[src/rtl/cpu_pkg.sv]
// -----------------------------------------------------------------------------
// cpu_pkg
// Shared definitions for the single-cycle MIPS datapath: register-file
// geometry, architecturally special register numbers, and the ALUctr
// encoding shared by the ALU and the control unit.
// -----------------------------------------------------------------------------
package cpu_pkg;

  localparam int REG_ADDR_W = 5;
  localparam int DATA_W     = 32;
  localparam int NUM_REGS   = 1 << REG_ADDR_W;

  localparam logic [REG_ADDR_W-1:0] REG_ZERO = 5'd0;   // $zero, hard-wired
  localparam logic [REG_ADDR_W-1:0] REG_RA   = 5'd31;  // $ra, link register

  typedef logic [REG_ADDR_W-1:0] reg_addr_t;
  typedef logic [DATA_W-1:0]     data_t;

  // Storage for $1..$31 only; $0 is never stored.
  typedef data_t [NUM_REGS-1:1] reg_array_t;

  // ALUctr encoding.
  typedef enum logic [3:0] {
    ADD  = 4'b1110,
    SUB  = 4'b0100,
    AND  = 4'b0010,
    OR   = 4'b0011,
    XOR  = 4'b0111,
    SLL  = 4'b1010,
    SRL  = 4'b1000,
    SRA  = 4'b1001,
    ADDU = 4'b0001,
    BEQ  = 4'b0101,
    LUI  = 4'b0110,
    JR   = 4'b1100
  } alu_ctr_e;

endpackage : cpu_pkg

[src/rtl/reg_file_rdport.sv]
// -----------------------------------------------------------------------------
// reg_file_rdport
// One combinational read port of the register file: returns zero for $0,
// otherwise the stored value, optionally replaced by the write data when a
// qualified write targets the same register in the same cycle.
//
// Ports:
//   regs   in  31x32  current contents of $1..$31
//   ra     in  5      read address
//   wr_en  in  1      qualified write this cycle (out of reset, we=1, wa!=0)
//   wa     in  5      write address
//   wd     in  32     write data
//   rd     out 32     read data
// -----------------------------------------------------------------------------
module reg_file_rdport
  import cpu_pkg::*;
#(
  parameter bit BYPASS = 1'b0
) (
  input  reg_array_t            regs,
  input  logic [REG_ADDR_W-1:0] ra,
  input  logic                  wr_en,
  input  logic [REG_ADDR_W-1:0] wa,
  input  logic [DATA_W-1:0]     wd,
  output logic [DATA_W-1:0]     rd
);

  always_comb begin
    // NOTE: rd gets a value on every path (default first) so no latch is inferred.
    rd = '0;
    if (ra == REG_ZERO) begin
      rd = '0;
    end else if (BYPASS && wr_en && (wa == ra)) begin
      // wr_en already excludes wa==0 and reset, so this never exposes $0.
      rd = wd;
    end else begin
      rd = regs[ra];
    end
  end

endmodule : reg_file_rdport

[src/rtl/reg_file.sv]
// -----------------------------------------------------------------------------
// reg_file
// 32 x 32-bit MIPS general-purpose register file. Two combinational read
// ports feed the ALU operand paths, one synchronous write port takes the
// writeback value, and a debug port shows the stored contents (never bypassed).
// $0 reads as zero and ignores writes.
//
// Parameters:
//   WRITE_BYPASS  forward same-cycle write data to rd1/rd2 when 1
//   RESET_VALUE   value of $1..$31 after reset
//
// Ports:
//   clk       in  1   rising-edge clock
//   rst_n     in  1   asynchronous active-low reset
//   we        in  1   write enable
//   wa        in  5   write address
//   wd        in  32  write data
//   ra1, ra2  in  5   read addresses (rs, rt)
//   rd1, rd2  out 32  read data
//   dbg_addr  in  5   debug read address
//   dbg_data  out 32  debug read data (stored value only)
// -----------------------------------------------------------------------------
module reg_file
  import cpu_pkg::*;
#(
  parameter bit          WRITE_BYPASS = 1'b0,
  parameter logic [31:0] RESET_VALUE  = 32'h0000_0000
) (
  input  logic                  clk,
  input  logic                  rst_n,
  input  logic                  we,
  input  logic [REG_ADDR_W-1:0] wa,
  input  logic [DATA_W-1:0]     wd,
  input  logic [REG_ADDR_W-1:0] ra1,
  input  logic [REG_ADDR_W-1:0] ra2,
  output logic [DATA_W-1:0]     rd1,
  output logic [DATA_W-1:0]     rd2,
  input  logic [REG_ADDR_W-1:0] dbg_addr,
  output logic [DATA_W-1:0]     dbg_data
);

  reg_array_t regs;
  logic       wr_en;

  // Including rst_n keeps the bypass suppressed while reset is asserted.
  assign wr_en = rst_n && we && (wa != REG_ZERO);

  // NOTE: every register here is reset because the architecture promises a
  // known value in $1..$31; this is a flop array, not an SRAM macro.
  always_ff @(posedge clk or negedge rst_n) begin
    if (!rst_n) begin
      for (int i = 1; i < NUM_REGS; i++) begin
        regs[i] <= RESET_VALUE;
      end
    end else if (we && (wa != REG_ZERO)) begin
      // NOTE: non-blocking so the same-edge readers all see the pre-edge value.
      regs[wa] <= wd;
    end
  end

  reg_file_rdport #(.BYPASS(WRITE_BYPASS)) u_rdport1 (
    .regs  (regs),
    .ra    (ra1),
    .wr_en (wr_en),
    .wa    (wa),
    .wd    (wd),
    .rd    (rd1)
  );

  reg_file_rdport #(.BYPASS(WRITE_BYPASS)) u_rdport2 (
    .regs  (regs),
    .ra    (ra2),
    .wr_en (wr_en),
    .wa    (wa),
    .wd    (wd),
    .rd    (rd2)
  );

  reg_file_rdport #(.BYPASS(1'b0)) u_rdport_dbg (
    .regs  (regs),
    .ra    (dbg_addr),
    .wr_en (wr_en),
    .wa    (wa),
    .wd    (wd),
    .rd    (dbg_data)
  );

endmodule : reg_file

[config.mk]
export PLATFORM = asap7
export DESIGN_NAME = reg_file
export DESIGN_NICKNAME = d
export VERILOG_FILES = /design/src/rtl/cpu_pkg.sv /design/src/rtl/reg_file_rdport.sv /design/src/rtl/reg_file.sv
export SDC_FILE = /design/constraint.sdc
export NUM_CORES = 2
export LEC_CHECK = 0
export CORE_MARGIN = 1
export CORE_UTILIZATION = 50
export CORNER = TC
export DETAILED_ROUTE_END_ITERATION = 12
export DONT_BUFFER_PORTS = 1
export PLACE_DENSITY = 0.77
export SETUP_SLACK_MARGIN = 15.0
export SLEW_MARGIN = 0
export SYNTH_ARGS = -nofsm -noshare
export SYNTH_HDL_FRONTEND = slang
export SYNTH_SLANG_ARGS = --single-unit
[constraint.sdc]
# times in ps, capacitances in fF
create_clock -name clk -period 448 [get_ports clk]
set_input_delay 134.4 -clock clk [delete_from_list [all_inputs] [get_ports clk]]
set_output_delay 134.4 -clock clk [all_outputs]
set_load 0.5 [all_outputs]
# Yosys cells after proc, flatten, opt, wreduce, memory -nomap -nowiden
# Cells that the tools add are included.
# word_totals
word_cells	54
input_bits	55
reg_bits	992
# op_classes
muxes	12
n_reduce_logical	6
magnitude_cmp	5
# ops
cell	n
bitwise mux 992 bit	1
binary-select mux 32 bit (select 5 bit)	3
2-to-1 mux 32 bit	7
demux 32 bit (select 5 bit)	1
< comparator 5 x 6 -> 1 bit (second input constant)	4
logical NOT 5 bit	3
greater-or-equal comparator 5 x 1 -> 1 bit (second input constant)	1
nonzero test 5 bit	1
logical AND 1 bit	2

# Depth between registers and ports, before layout
# depth
depth_word	5
mapped_depth	8
mapped_depth_nobuf	5

# By module
# A second synthesis with hierarchy kept.
# hier_totals
cells_unflattened	9483
hier_area_um2	1141.133
# modules_own_cells
mod	seq_area_each_um2	area_per_inst_um2	cells_each	n_inst
reg_file	376.047	639.654	4359	1
reg_file_rdport	0.000	167.160	1708	3

# Worst setup path after synthesis
# Ideal clock, no wire load.
# synth_path
path_kind	input port to output port
from	input ra1[2]
to	output rd1[8]
path_buffers	3
stages	8
slack_ps	-18.7
arrival_time_ps	332.3
path_cell_list	BUFx4f -> INVx2 -> BUFx3 -> BUFx2 -> OA211x2 -> OA21x2 -> OR4x1 -> AO31x2
# synth_between
elab_chain_len	3
# synth_rtl
element	line_no	source
start: declaration	reg_file.sv:34	input logic [REG_ADDR_W-1:0] ra1,
binary-select mux 32 bit (select 5 bit)	reg_file_rdport.sv:37	rd = regs[ra];
2-to-1 mux 32 bit (not written as such)	reg_file_rdport.sv:37	
2-to-1 mux 32 bit (*)	reg_file_rdport.sv:31	if (ra == REG_ZERO) begin
end: declaration	reg_file.sv:36	output logic [DATA_W-1:0] rd1,
# Every way passes the cells marked *; elsewhere a longest branch is shown, timed or not. The select of a mux whose other input is x is not followed.

# Worst setup path after layout
# layout_path
from	input ra2[1]
to	output rd2[17]
# layout_between
elab_chain_len	3
# layout_rtl
element	line_no	source
start: declaration	reg_file.sv:35	input logic [REG_ADDR_W-1:0] ra2,
binary-select mux 32 bit (select 5 bit)	reg_file_rdport.sv:37	
2-to-1 mux 32 bit (not written as such)	reg_file_rdport.sv:37	
2-to-1 mux 32 bit (*)	reg_file_rdport.sv:31	
end: declaration	reg_file.sv:37	output logic [DATA_W-1:0] rd2,
# Marked as above.

==> out/metrics.yaml <==
floorplan:
  core.rowCount: 171
  design.die.area_um2: 2350
  core_um2: 2140
  initial_core_util_pct: 50.4
  top_level_ports: 151
  die-height_um: 48.5
  die_w_um: 48.5
power_and_ir_drop:
  power_leakage_nw: 830
  max-vdd-ir-drop_v: 0.00449
  power.switching_fraction_pct: 34.5
  power-per-cell-area_nw_per_um2: 8270
  pwr-share-seq_pct: 40.8
  power.internal_mw: 6.44
  power.share.combinational_pct: 33.9
  clockPowerShare_pct: 25.4
  total_power_mw: 9.83
  power.net_switching_mw: 3.40
global_route:
  grt_first_pass_wirelength_um: 49700
  grt_remaining_overflow: 0
  grt_start_max_net_pins: 236
  first_global_vias: 76400
  total_routing_usage_reported_by_global_routing_pct: 17.3
finish:
  stdcell_count: 9601
  antennaDiodeCount: 0
  number_of_flip_flops_under_the_largest_register_name: 992
  biggestRegsByFlops: "regs: 992 flops"
  mostFrequentLayoutCells: "AO21x1 (1256), OA211x2 (1176), NAND2x1 (1169)"
  registers.top_by_ff_count: "regs"
  design_area_um2: 1190
  layout.nets: 9178
  finish.utilization_pct: 55.5
  area.growth.synth_to_final_pct: 10.2
  drive_above_1_share_pct: 25.6
  most_common_cell_after_layout_fill_and_taps_aside: "AO21x1"
synthesis:
  post_synthesis_register_bit_count: 992
  syn_area_cell_um2: 0.128
  synth_cells: 8418
  cell_taking_the_most_area_after_synthesis: "DFFASRHQNx1"
  yosys_warnings: 1
  synth.top_cells.by_area: "DFFASRHQNx1 (35%), OA211x2 (13%), AO21x1 (10%)"
  synthDominantCellAreaShare_pct: 34.8
  synth.distinct_cells: 25
  synth.yosys.seq_area_share_pct: 34.8
  netlist_area_um2: 1080
  asyncSetResetFlopFracSynth_pct: 100
  synth_top_flop_cell: "DFFASRHQNx1"
clocking:
  cts_buffer_count: 58
  h_tree_depth: 2
  cts_tree: "built"
  ctsRootBufferMaster: "BUFx16f"
  cts.reportedPaths.clkPinSlew_ps: 17
  clk_path_buf_depth: 3
  clk_latency_ps: 106
  tritoncts_num_sinks: 992
detailed_routing:
  dr.first_iter.drc_count: 3327
  postRouteAntennaNets: 0
  route.detailed.wl_per_inst_um: 3.73
  detail_route.drc_violations: 0
  drt_pre_antenna_iters: 6
  wirelength_um: 35800
  dr_total_vias: 91500
  post_drt_via_cell_ratio: 9.53
job:
  max-cap-violations: 0
sta:
  final.period_utilization_pct: 149
  fin_setup_tns_ps: -16461
  clock_skew_ps: 0
  worst_pin_slew_ps: 462
  hold_violations: 0
  fmax_ghz: 1.50
  layout_min_cycle_time_ps: 667
  count_of_final_setup_violators: 96
  timing.final.max_slew_violations: 213
  grt_setup_unrepaired: "true"
  maxSlewHeadroom_pct: -44.3
  fin_ws_ps: -219
place:
  placed_cells: 9372
  gp_congestion: 0.624
  port-buffer-count: 0
  dpl_cell_area_um2: 1120
  post-dp-hpwl_um: 21100
critical_path:
  reg2reg_from: "regs[520]$_DFFE_PN0P_"
  end_kind: "primary output"
  worst-endpoint-required_ps: 314
  cp_max_fo: 132
  timing.critical_path.arrival_ps: 533
  critPathLaunchType: "input pin"
  setup.worst_path.start: "ra2[1]"
  path_class: "input pin to primary output"
min_path:
  min-delay-path-class: "input pin to asynchronous set/reset pin"
run_status:
  status: "finished with violations"
  violations_in_the_final_reports: "max-slew violations, negative setup slack"
-- cells in the mapped netlist (170+ instances only) --
library cell and count:
AND3x1 171, AO21x1 1256, BUFx2 712, BUFx3 170
DFFASRHQNx1 992, INVx1 529, NAND2x1 1179, NOR2x1 1163
OA211x2 1176, OA21x2 296, OR4x1 192
-- cell type report --
cell class | count | area (um^2)
timing repair buffer | 572 | 90.7
sequential | 992 | 376
tap | 428 | 12.5
clock inverter | 35 | 5.31
inverter | 532 | 24.2
tie | 992 | 43.4
fill | 10000 | 955
multi-input combinational | 5975 | 610
clock buffer | 75 | 27.5
-- layer usage --
metal  track usage [%]  vias to the layer above  routed length (um)
M1                   -                    29800                   -
M2                38.0                    49200                9280
M7               0.117                        -                  38
M5                4.57                      112                1580
M3                34.3                    11000               16700
M6               0.125                       26                  91
M4                8.19                     1394                8120
-- power by group through the flow --
stage	Combinational (mW)	Sequential (mW)	Clock, mW
6_report	3.33	4.01	2.49
3_5_place_dp	3.15	4.04	0
3_3_place_gp	3.09	4.03	0
2_1_floorplan	2.86	3.95	0
5_1_grt	3.44	4.04	2.55
4_1_cts	3.24	4.00	2.48
-- critical path, cell delays in order --
cell,delay [ps]
AND2x6,98
BUFx6f,29
OA211x2,38
AOI211x1,18
AOI221x1,52
AO31x2,37
-- metrics by stage --
| stage | hold slack (ps) | setup slack, ps |
|---|---|---|
| 2_1_floorplan | 72.5 | -8.22 |
| 3_3_place_gp | 74.5 | -299 |
| 3_5_place_dp | 75.3 | -316 |
| 4_1_cts | 4.36 | -138 |
| 5_1_grt | 11.4 | -161 |
| 6_report | 18.5 | -219 |
-- final timing paths --
| kind | end | slack (ps) | cells past startpoint |
|---|---|---|---|
| setup / recovery | rd2[17] | -219 | 6 |
| hold / removal | regs[866]$_DFFE_PN0P_ | 18 | 1 |
| max in group asynchronous | regs[443]$_DFFE_PN0P_ | 33 | 5 |
| setup reg to reg | regs[520]$_DFFE_PN0P_ | 307 | 2 |
| hold reg to reg | regs[423]$_DFFE_PN0P_ | 76 | 2 |
| min in group clk | regs[237]$_DFFE_PN0P_ | 33 | 1 |
-- cells by family after synthesis --
logic type / synth area share, %
AO/OA/AOI/OAI: 33.9
buffers and inverters: 8.80
flip-flops: 34.8
other: 0.00405
AND/OR/NAND/NOR: 22.5
-- repair_timing --
| item | 4_1_cts | 5_1_grt |
|---|---|---|
| resized for setup | 146 | 49 |
| pin swaps | 145 | 57 |
| endpoints found under the setup margin | 96 | 96 |
| endpoints found under the hold margin | 1 | 0 |
| setup buffers | 27 | 17 |
| cloned | 62 | 11 |
| hold buffers | 1 | 0 |
(Power assumes the default switching activity.)
